File: src/rtl/debug_data_receiver.sv
// debug_data_receiver: captures LSB-first framed words from the debug serial
// link and presents them on a parallel port with a valid/ack handshake.
// Framing errors (short/long frames) and overruns are reported as sticky flags.
module debug_data_receiver #(
    parameter int WIDTH = 40
) (
    input  logic             clk,
    input  logic             rst_n,
    input  logic             sin,
    input  logic             frame,
    output logic [WIDTH-1:0] data_out,
    output logic             valid,
    input  logic             ack,
    output logic             busy,
    output logic             err_short,
    output logic             err_long,
    output logic             overrun,
    input  logic             clr_err
);

    localparam int CW = $clog2(WIDTH + 1);

    typedef enum logic [1:0] {
        ST_SYNC,
        ST_IDLE,
        ST_SHIFT,
        ST_TAIL
    } state_t;

    state_t           state_q, state_d;
    logic [WIDTH-1:0] sr_q, sr_d;
    logic [WIDTH-1:0] data_q, data_d;
    logic [CW-1:0]    count_q, count_d;
    logic             valid_q, valid_d;
    logic             err_short_q, err_short_d;
    logic             err_long_q, err_long_d;
    logic             overrun_q, overrun_d;

    logic [WIDTH-1:0] shifted;
    logic             capture;
    logic             set_short;
    logic             set_long;

    // New bits enter at the MSB so the first bit ends up at bit 0 after WIDTH shifts.
    assign shifted = {sin, sr_q[WIDTH-1:1]};

    // Framing state machine: tracks where we are inside a frame and decides capture/errors.
    always_comb begin
        state_d   = state_q;
        sr_d      = sr_q;
        count_d   = count_q;
        capture   = 1'b0;
        set_short = 1'b0;
        set_long  = 1'b0;
        unique case (state_q)
            // A frame already running at reset release is skipped entirely.
            ST_SYNC: begin
                if (!frame) begin
                    state_d = ST_IDLE;
                end
            end
            ST_IDLE: begin
                if (frame) begin
                    sr_d    = shifted;
                    count_d = CW'(1);
                    state_d = ST_SHIFT;
                end
            end
            ST_SHIFT: begin
                if (!frame) begin
                    // Partial word is dropped; the low frame sample is not a bit.
                    set_short = 1'b1;
                    count_d   = '0;
                    state_d   = ST_IDLE;
                end else begin
                    sr_d    = shifted;
                    count_d = count_q + CW'(1);
                    if (count_q == CW'(WIDTH - 1)) begin
                        capture = 1'b1;
                        state_d = ST_TAIL;
                    end
                end
            end
            ST_TAIL: begin
                if (frame) begin
                    set_long = 1'b1;
                end else begin
                    count_d = '0;
                    state_d = ST_IDLE;
                end
            end
            default: state_d = ST_SYNC;
        endcase
    end

    // Output side: handshake and sticky flags; a set condition beats clr_err.
    always_comb begin
        data_d      = data_q;
        valid_d     = valid_q;
        if (capture) begin
            data_d  = shifted;
            valid_d = 1'b1;
        end else if (ack) begin
            valid_d = 1'b0;
        end
        err_short_d = set_short | (err_short_q & ~clr_err);
        err_long_d  = set_long | (err_long_q & ~clr_err);
        overrun_d   = (capture & valid_q & ~ack) | (overrun_q & ~clr_err);
    end

    // State and output registers with asynchronous active-low reset.
    always_ff @(posedge clk or negedge rst_n) begin
        if (!rst_n) begin
            state_q     <= ST_SYNC;
            sr_q        <= '0;
            count_q     <= '0;
            data_q      <= '0;
            valid_q     <= 1'b0;
            err_short_q <= 1'b0;
            err_long_q  <= 1'b0;
            overrun_q   <= 1'b0;
        end else begin
            state_q     <= state_d;
            sr_q        <= sr_d;
            count_q     <= count_d;
            data_q      <= data_d;
            valid_q     <= valid_d;
            err_short_q <= err_short_d;
            err_long_q  <= err_long_d;
            overrun_q   <= overrun_d;
        end
    end

    assign data_out  = data_q;
    assign valid     = valid_q;
    assign busy      = (state_q == ST_SHIFT);
    assign err_short = err_short_q;
    assign err_long  = err_long_q;
    assign overrun   = overrun_q;

endmodule

File: config.mk
export PLATFORM = ihp-sg13g2
export DESIGN_NAME = debug_data_receiver
export DESIGN_NICKNAME = d
export VERILOG_FILES = /design/src/rtl/debug_data_receiver.sv
export SDC_FILE = /design/constraint.sdc
export NUM_CORES = 1
export LEC_CHECK = 0
export ABC_AREA = 1
export BUFFER_PORTS_ARGS = -buffer_cell sg13g2_buf_2
export CAP_MARGIN = 20
export CORE_UTILIZATION = 55
export DETAILED_ROUTE_END_ITERATION = 10
export PLACE_DENSITY = 0.79
export SETUP_SLACK_MARGIN = 0.02
export SYNTH_ARGS = -nofsm -noshare
export SYNTH_HDL_FRONTEND = slang
export SYNTH_SLANG_ARGS = --single-unit
File: constraint.sdc
create_clock -name clk -period 2.5 [get_ports clk]
set_clock_uncertainty 0.2 [all_clocks]
set_input_delay 0.375 -clock clk [delete_from_list [all_inputs] [get_ports clk]]
set_output_delay 0.375 -clock clk [all_outputs]
set_load 0.01 [all_outputs]
==> results of run 1 <==
## cells in the final DEF, fill, tap and decap left out, drive strengths merged, types with 3 or more instances in the layout
cell      n
a21oi     4
dfrbpq   91
nand3     6
nand2b    3
inv      56
buf     107
nor2      3
o21ai    90
nand2    92
## final timing paths
path                             from      endpoint
max                        count_q[0]   data_out[4]
min                               sin      sr_q[39]
max reg2reg                count_q[0]   data_out[4]
min reg2reg                   sr_q[7]       sr_q[6]
max in group asynchronous       rst_n  data_out[23]
min in group asynchronous       rst_n  data_out[35]
## state kept, by name, indices dropped and copies added, names as in the netlist
signal and count:
count_q 6, data_out 40, err_long 1, err_short 1
overrun 1, sr_q 39, state_q 2, valid 1
## routing by layer
metal / GRT usage, % / up-vias / share of wire (%)
Metal1: - / 1420 / -
Metal2: 18.0 / 1173 / 58
Metal3: 9.81 / 35 / 41
Metal4: 0 / 0 / 0.91
Metal5: 0 / - / 0
## cells by family (layout without fill, tap and decap cells)
kind of cell / count (synthesis) / after routing / share of synthesized area, %
compound gates: 95 / 95 / 12.7
buf+inv: 69 / 164 / 9.77
flops: 91 / 91 / 65.6
simple gates: 107 / 107 / 12.0
## final cells by class
| class | count | area (sq um) |
|---|---|---|
| fillers | 601 | 4550 |
| clock buffers | 17 | 392 |
| clock inverters | 5 | 27.2 |
| multi-input cells | 202 | 1680 |
| repair buffers | 91 | 764 |
| inverters | 51 | 283 |
| flip-flops and latches | 91 | 4460 |
## power by group
group	total [mW]	switching (mW)	internal [mW]
Sequential	2.46	0.0973	2.37
Clock	0.834	0.345	0.489
Combinational	0.407	0.271	0.136
Total	3.70	0.713	2.99
## worst max-delay path, stage by stage, from the launching register on
cell,delay [ns]
dfrbpq_1,0.23
nand3_1,0.22
nor2_2,0.11
nand2_2,0.12
buf_1,0.17
buf_1,0.15
buf_1,0.16
o21ai_1,0.11
## through the flow
| stage | worst slack, ns | hold slack (ns) | cell area [sq um] |
|---|---|---|---|
| finish | 0.882 | 0.0235 | 7600 |
| global route | 0.735 | 0.00590 | 7600 |
| CTS | 0.892 | 0.0102 | 7600 |
| detailed placement | 0.778 | 0.0756 | 7170 |
| global placement | 0.860 | 0.0723 | 7170 |
| floorplan | 1.33 | 0.0651 | 6800 |
## timing repair
item                                    CTS  global route
hold buffers                              1             0
hold endpoints to repair                  1             0
endpoints found under the setup margin    0             0
==> results.py, run 1 <==
metrics = {
    "place": {
        "io_buffers": 50,
        "dp_hpwl_um": 7580,
        "gp_congestion": 0.472,
        "placed_cells": 434,
    },
    "logic_synthesis": {
        "avgSynthCellArea_sq_um": 18.8,
        "netlist_top_cells_count": "dfrbpq_1, nand2_1, o21ai_1",
        "syn_nets": 368,
        "synth_warnings": 1,
        "synth_top_area_share_pct": 65.6,
        "yosysMostFrequentCell": "dfrbpq_1",
        "ys_seq_elements": 91,
        "yosysTopAreaCell": "dfrbpq_1",
        "synth-seq-area-share_pct": 65.6,
        "syn_inst": 362,
        "ys.flop_type": "dfrbpq_1",
        "syn_area_sq_mm": 0.00680,
        "synth.area.top_cells": "dfrbpq_1, o21ai_1, nand2_1, inv_1, buf_8",
        "synth_cell_type_count": 18,
    },
    "final_layout": {
        "final_util_pct": 62.5,
        "areaGrowthSynthToFinish_pct": 11.8,
        "fin_nets": 460,
        "diodes": 0,
        "drive_above_1_share_pct": 16.2,
        "instances_no_fill": 457,
    },
    "grt": {
        "grt_pass1_wl_um": 16300,
        "grt_max_degree": 17,
        "grt_pass1_vias": 2688,
        "antenna_found_initial": 0,
        "grt_overflow": 0,
        "grt.total_usage_pct": 6.71,
    },
    "worst_setup_path": {
        "cp-start-kind": "register",
        "cp.required_ns": 2.50,
        "arrival_ns": 1.62,
        "ff2ff_path_depth": 7,
        "r2r_slack_ns": 0.88,
        "worstSetupPathType": "register to register",
        "endpoint_kind": "register",
        "path_max_fanout": 8,
    },
    "clock_tree": {
        "htree_levels": 4,
        "cts.clk_slew.worst_paths_ns": 0.03,
        "post_cts_resized": 0,
        "postCtsSetupRepairBufs": 0,
        "clock-root-buffer": "buf_4",
        "cts_buffer_depth": 2,
        "numCtsBuffers": 17,
        "tritoncts": "built",
        "clk_latency_ns": 0.34,
        "clock-sinks": 91,
    },
    "sta": {
        "slew_headroom_pct": 91.0,
        "drv_fanout": 1,
        "drv_slew": 0,
        "setup_tns_ns": 0,
        "fmax_ghz": 0.618,
        "finalSetupViolCount": 0,
        "period_minus_slack_ns": 1.62,
        "rsz0062_at_grt": "no",
        "hold_viol": 0,
        "tightest_slew_ns": 0.225,
        "min_period_over_period_pct": 64.7,
    },
    "power_and_ir_drop": {
        "p_leak_nw": 328,
        "power_mw": 3.70,
        "vdd_drop_max_v": 0.0127,
        "cellPowerDensity_mw_per_mm2": 487,
    },
    "run_status": {
        "failed_checks": "max-fanout violations",
        "status": "finished with violations",
    },
    "floorplanning": {
        "io_pins": 51,
        "num_rows": 29,
        "dieArea_sq_mm": 0.0214,
        "die_w_um": 146,
        "nWellTaps": 0,
        "coreArea_sq_mm": 0.0122,
        "start_util_pct": 55.9,
        "fp.dieH_um": 146,
    },
    "drt": {
        "wire_per_inst_um": 21.6,
        "drtIter0Drc": 117,
        "routed_wl_um": 9890,
        "drtPass1Iterations": 4,
        "ant_nets": 0,
        "via_count": 2628,
        "wl_metal4_um": 90,
        "vias_per_cell": 5.75,
        "drc": 0,
        "dr_wl_metal3_um": 4060,
        "wl_metal2_um": 5740,
    },
    "job": {
        "cap_violations": 0,
    },
    "hold_path": {
        "hold_path_depth": 3,
        "min_path_type": "primary input to register",
    },
}
(Power assumes the default switching activity.)
==> run 2: changes to the inputs <==
--- a/config.mk
+++ b/config.mk
@@ -5,12 +5,12 @@
 export SDC_FILE = /design/constraint.sdc
 export NUM_CORES = 1
 export LEC_CHECK = 0
-export ABC_AREA = 1
+export ABC_AREA = 0
 export BUFFER_PORTS_ARGS = -buffer_cell sg13g2_buf_2
 export CAP_MARGIN = 20
 export CORE_UTILIZATION = 55
 export DETAILED_ROUTE_END_ITERATION = 10
-export PLACE_DENSITY = 0.79
+export PLACE_DENSITY = 0.8
 export SETUP_SLACK_MARGIN = 0.02
 export SYNTH_ARGS = -nofsm -noshare
 export SYNTH_HDL_FRONTEND = slang
==> constraint.sdc (replaced) <==
create_clock -name clk -period 1.65 [get_ports clk]
set_clock_uncertainty 0.2 [all_clocks]
set_input_delay 0.2475 -clock clk [delete_from_list [all_inputs] [get_ports clk]]
set_output_delay 0.2475 -clock clk [all_outputs]
set_load 0.01 [all_outputs]
==> results.py, run 2 <==
metrics = {
    "place": {
        "dp_hpwl_um": 6770,
        "gp_congestion": 0.477,
        "io_buffers": 50,
    },
    "worst_setup_path": {
        "crit_path_frequent_cell": "buf_2",
        "cp-start-kind": "primary input",
        "endpoint_kind": "register",
        "cp.required_ns": 1.67,
        "arrival_ns": 1.57,
        "worstSetupPathType": "primary input to register",
        "ff2ff_path_depth": 6,
        "r2r_start": "state_q[0]",
        "cp_cell_sequence": "dlygate4sd3_1 > buf_2 > nand3b_1 > or2_2 > nor4_2 > buf_4 > buf_2 > mux2_1",
        "crit_path_top_delay_cell": "dlygate4sd3_1",
        "path_max_fanout": 8,
        "max_stage_delay_ns": 0.34,
        "r2r_slack_ns": 0.15,
        "crit_path_start": "frame",
    },
    "logic_synthesis": {
        "synth.area.top_cells": "dfrbpq_1, mux2_1, buf_8, o21ai_1, a21o_1",
        "netlist_top_cells_count": "dfrbpq_1, mux2_1, o21ai_1",
        "yosysTopAreaCell": "dfrbpq_1",
        "ys_seq_elements": 91,
        "synth_top_area_share_pct": 68.0,
        "ys.flop_type": "dfrbpq_1",
        "avgSynthCellArea_sq_um": 27.9,
        "synth_cell_type_count": 21,
        "syn_nets": 241,
        "syn_inst": 235,
        "syn_area_sq_mm": 0.00655,
        "yosysMostFrequentCell": "dfrbpq_1",
        "synth-seq-area-share_pct": 68.0,
        "synth_warnings": 1,
    },
    "grt": {
        "grt_max_degree": 17,
        "grt_use_metal3_pct": 9.57,
        "grt_overflow": 0,
        "antenna_found_initial": 0,
        "grt_use_metal4_pct": 0,
        "use_metal2_pct": 16.0,
        "grt_pass1_wl_um": 14400,
        "gr-max-usage-layer": "Metal2",
        "grt_pass1_vias": 2194,
        "grt.total_usage_pct": 6.19,
    },
    "hold_path": {
        "min_path_type": "register to register",
        "hold_path_depth": 2,
        "hold_path_startpoint": "err_short",
    },
    "clock_tree": {
        "cts_buffer_depth": 2,
        "clk_latency_ns": 0.34,
        "numCtsBuffers": 17,
        "clock-sinks": 91,
        "htree_levels": 4,
        "clock-root-buffer": "buf_4",
        "tritoncts": "built",
        "cts.clk_slew.worst_paths_ns": 0.03,
        "postCtsSetupRepairBufs": 0,
    },
    "final_layout": {
        "drive_above_1_share_pct": 25.5,
        "final_util_pct": 66.9,
        "diodes": 0,
        "mostFrequentLayoutCell": "dfrbpq_1",
        "areaGrowthSynthToFinish_pct": 17.2,
        "fin_nets": 340,
        "layout_common_cells": "dfrbpq_1, mux2_1, buf_2",
        "largest_reg_flops": 40,
    },
    "floorplanning": {
        "num_rows": 28,
        "die_w_um": 144,
        "dieArea_sq_mm": 0.0208,
        "io_pins": 51,
        "coreArea_sq_mm": 0.0115,
        "start_util_pct": 57.1,
        "fp.dieH_um": 144,
        "nWellTaps": 0,
    },
    "drt": {
        "vias_per_cell": 5.85,
        "drc": 0,
        "ant_nets": 0,
        "drtIter0Drc": 91,
        "routed_wl_um": 8830,
        "via_count": 1970,
        "wire_per_inst_um": 26.2,
        "drtPass1Iterations": 4,
    },
    "sta": {
        "finalSetupViolCount": 0,
        "tightest_slew_ns": 0.221,
        "rsz0062_at_grt": "yes",
        "fmax_ghz": 0.642,
        "hold_viol": 0,
        "slew_headroom_pct": 91.2,
        "period_minus_slack_ns": 1.56,
        "setup_tns_ns": 0,
        "min_period_over_period_pct": 94.4,
        "drv_fanout": 1,
        "drv_slew": 0,
    },
    "job": {
        "cap_violations": 0,
    },
    "run_status": {
        "status": "finished with violations",
        "failed_checks": "max-fanout violations",
    },
    "power_and_ir_drop": {
        "vdd_drop_max_v": 0.00368,
        "p_leak_nw": 296,
        "cellPowerDensity_mw_per_mm2": 631,
    },
}
[run 2: layout make-up]
cell class                 count  area, sq um
multi-input combinational    128         1910
sequential                    91         4460
clock buffer                  17          392
inverter                       5         27.2
clock inverter                 5         27.2
fill                         495         3800
timing repair buffer          91          875
[run 2: critical path, delay by kind of cell]
family | cells | cell delay, ns
multiplexers | 1 | 0.18
AND/OR/NAND/NOR | 3 | 0.40
buffers and inverters | 4 | 0.73
[run 2: power by group]
part | total, mW | switching (mW) | internal, mW
clock | 1.26 | 0.516 | 0.740
combinational | 0.246 | 0.0933 | 0.153
sequential | 3.34 | 0.0960 | 3.25
total | 4.85 | 0.706 | 4.14
[run 2: timing repair]
action,4_1_cts,5_1_grt
setup endpoints to repair,0,9
hold buffers,5,0
endpoints found under the hold margin,9,0
gates resized for setup,0,2
[run 2: logic make-up (layout without fill, tap and decap cells)]
family | after synthesis | in the layout | share of synthesized area (%)
AO/OA/AOI/OAI | 20 | 20 | 3.10
buffers and inverters | 16 | 118 | 2.91
flip-flops | 91 | 91 | 68.0
multiplexers | 79 | 79 | 21.9
AND/OR/NAND/NOR | 29 | 29 | 4.04
[run 2: layer usage]
layer   share of wire, %  vias up  wire (um)
Metal1                 -     1108          -
Metal2                57      848       5000
Metal3                43       14       3760
Metal4              0.88        0         78
Metal5                 0        -          0
[run 2: metrics by stage]
step,setup WS (ns),instances,hold WS (ns),total power [mW],area (sq um)
2_1_floorplan,0.0877,235,0.0832,3.52,6550
3_3_place_gp,0.106,310,0.0805,3.61,7170
3_5_place_dp,0.0915,310,0.0883,3.62,7170
4_1_cts,0.0847,337,0.0996,4.88,7670
5_1_grt,0.00184,337,0.115,5.01,7680
6_report,0.0922,337,0.0954,4.85,7680
[run 2: path summary, 6_finish.rpt]
| kind | to |
|---|---|
| min in group asynchronous | data_out[38] |
| hold reg to reg | err_short |
| setup reg to reg | data_out[6] |
| setup / recovery | data_out[6] |
| max in group asynchronous | sr_q[38] |
| hold / removal | err_short |
==> run 3: changes to the inputs <==
==> constraint.sdc (replaced) <==
create_clock -name clk -period 1.6 [get_ports clk]
set_clock_uncertainty 0.2 [all_clocks]
set_input_delay 0.24 -clock clk [delete_from_list [all_inputs] [get_ports clk]]
set_output_delay 0.24 -clock clk [all_outputs]
set_load 0.02 [all_outputs]
==> results.py, run 3 (synthesis gave the netlist of run 2 again) <==
metrics = {
    "grt": {
        "gr-max-usage-layer": "Metal2",
        "grt_pass1_vias": 2204,
        "antenna_found_initial": 0,
        "grt_overflow": 0,
        "use_metal2_pct": 16.5,
        "grt.total_usage_pct": 6.20,
        "grt_max_degree": 17,
        "grt_use_metal3_pct": 9.18,
        "grt_pass1_wl_um": 14500,
        "grt_use_metal4_pct": 0,
    },
    "clock_tree": {
        "clock-root-buffer": "buf_4",
        "numCtsBuffers": 17,
        "tritoncts": "built",
        "cts.clk_slew.worst_paths_ns": 0.03,
        "htree_levels": 4,
        "cts_buffer_depth": 2,
        "clock-sinks": 91,
        "clk_latency_ns": 0.33,
    },
    "final_layout": {
        "layout_common_cells": "dfrbpq_1, mux2_1, buf_2",
        "drive_above_1_share_pct": 25.0,
        "areaGrowthSynthToFinish_pct": 17.4,
        "largest_reg_flops": 40,
        "mostFrequentLayoutCell": "dfrbpq_1",
        "fin_nets": 343,
        "final_util_pct": 67.0,
        "diodes": 0,
        "final_area_sq_mm": 0.00769,
    },
    "sta": {
        "setup_tns_ns": 0,
        "rsz0062_at_grt": "no",
        "hold_slack_ns": 0.0218,
        "tightest_slew_ns": 0.237,
        "hold_viol": 0,
        "finalSetupViolCount": 0,
        "drv_slew": 0,
        "fmax_ghz": 0.683,
        "min_period_over_period_pct": 91.5,
        "period_minus_slack_ns": 1.46,
        "slew_headroom_pct": 90.5,
        "drv_fanout": 1,
    },
    "drt": {
        "routed_wl_um": 8840,
        "drc": 0,
        "wire_per_inst_um": 26.0,
        "drtPass1Iterations": 4,
        "wl_metal4_um": 60,
        "vias_per_cell": 5.88,
        "dr_wl_metal3_um": 3730,
        "via_count": 1998,
        "wl_metal2_um": 5050,
        "ant_nets": 0,
        "drtIter0Drc": 140,
    },
    "place": {
        "gp_congestion": 0.480,
        "placed_cell_area_sq_mm": 0.00715,
        "dp_hpwl_um": 6520,
        "io_buffers": 50,
    },
    "power_and_ir_drop": {
        "p_sw_share_pct": 14.6,
        "p_leak_nw": 300,
        "pwr-share-seq_pct": 69.1,
        "combPwrFrac_pct": 5.1,
        "cellPowerDensity_mw_per_mm2": 650,
        "power.net_switching_uw": 730,
        "vdd_drop_max_v": 0.00563,
        "intPower_mw": 4.27,
        "clkPwrFrac_pct": 25.8,
    },
    "worst_setup_path": {
        "path_max_fanout": 8,
        "r2r_end": "overrun",
        "r2r_slack_ns": 0.14,
        "crit_path_start": "count_q[0]",
        "cp-start-kind": "register",
        "ff2ff_path_depth": 7,
        "endpoint_kind": "register",
        "arrival_ns": 1.48,
        "worstSetupPathType": "register to register",
        "cp.required_ns": 1.62,
        "r2r_start": "count_q[0]",
    },
    "floorplanning": {
        "die_w_um": 144,
        "num_rows": 28,
        "io_pins": 51,
        "coreArea_sq_mm": 0.0115,
        "start_util_pct": 57.1,
        "dieArea_sq_mm": 0.0208,
        "fp.dieH_um": 144,
        "nWellTaps": 0,
    },
    "hold_path": {
        "min_path_type": "primary input to register",
        "hold-path-endpoint": "err_long",
        "hold_path_depth": 4,
        "hold_path_startpoint": "frame",
    },
    "run_status": {
        "status": "finished with violations",
        "failed_checks": "max-fanout violations",
    },
    "job": {
        "cap_violations": 0,
    },
}
-- run 3: changes by cell type in the layout (fill, tap and decap cells not counted), sizes merged --
cell / previous run / this run
dlygate4sd3: 5 / 6
buf: 103 / 105
-- run 3: per-stage QoR --
stage | setup slack, ns | power (mW) | std cells
6_report | 0.136 | 5.00 | 340
5_1_grt | 0.0297 | 5.17 | 340
3_3_place_gp | 0.0950 | 3.72 | 310
2_1_floorplan | 0.0375 | 3.63 | 235
3_5_place_dp | 0.0470 | 3.73 | 310
4_1_cts | 0.0645 | 5.02 | 338
-- run 3: area by class of cell --
type / count / area (sq um)
timing repair buffer: 94 / 882
inverter: 5 / 27.2
clock buffer: 17 / 392
sequential: 91 / 4460
fill: 477 / 3790
clock inverter: 5 / 27.2
multi-input combinational: 128 / 1910
-- run 3: how the worst max path moves through the flow --
stage / slack (ns) / cells after the start / endpoint
after floorplan: 0.04 / 5 / data_out[0]
after global placement: 0.09 / 7 / data_out[4]
after global routing: 0.03 / 7 / overrun
after CTS: 0.06 / 6 / data_out[4]
after detailed placement: 0.05 / 8 / overrun
final: 0.14 / 7 / overrun
-- run 3: critical path, cell delays in order, from the launching register on --
cell	delay (ns)
dfrbpq_1	0.25
nand3_1	0.13
or2_2	0.17
nor4_2	0.12
buf_4	0.15
buf_4	0.13
buf_1	0.09
a21o_1	0.10
-- run 3: power by group through the flow --
stage | registers, mW | clock network [mW] | logic (mW)
finish | 3.45 | 1.29 | 0.255
floorplan | 3.45 | 0 | 0.176
detailed placement | 3.49 | 0 | 0.245
global placement | 3.48 | 0 | 0.240
CTS | 3.45 | 1.31 | 0.257
global route | 3.48 | 1.41 | 0.280
-- run 3: what timing repair did --
item / CTS / global route
setup endpoints to repair: 0 / 22
gates resized for setup: 0 / 3
setup buffers: 0 / 2
hold endpoints to repair: 10 / 0
hold buffers: 6 / 0
-- run 3: per-layer routing --
metal / vias to the layer above / share of wire [%]
Metal4: 0 / 0.68
Metal2: 876 / 57
Metal1: 1111 / -
Metal3: 11 / 42
Metal5: - / 0
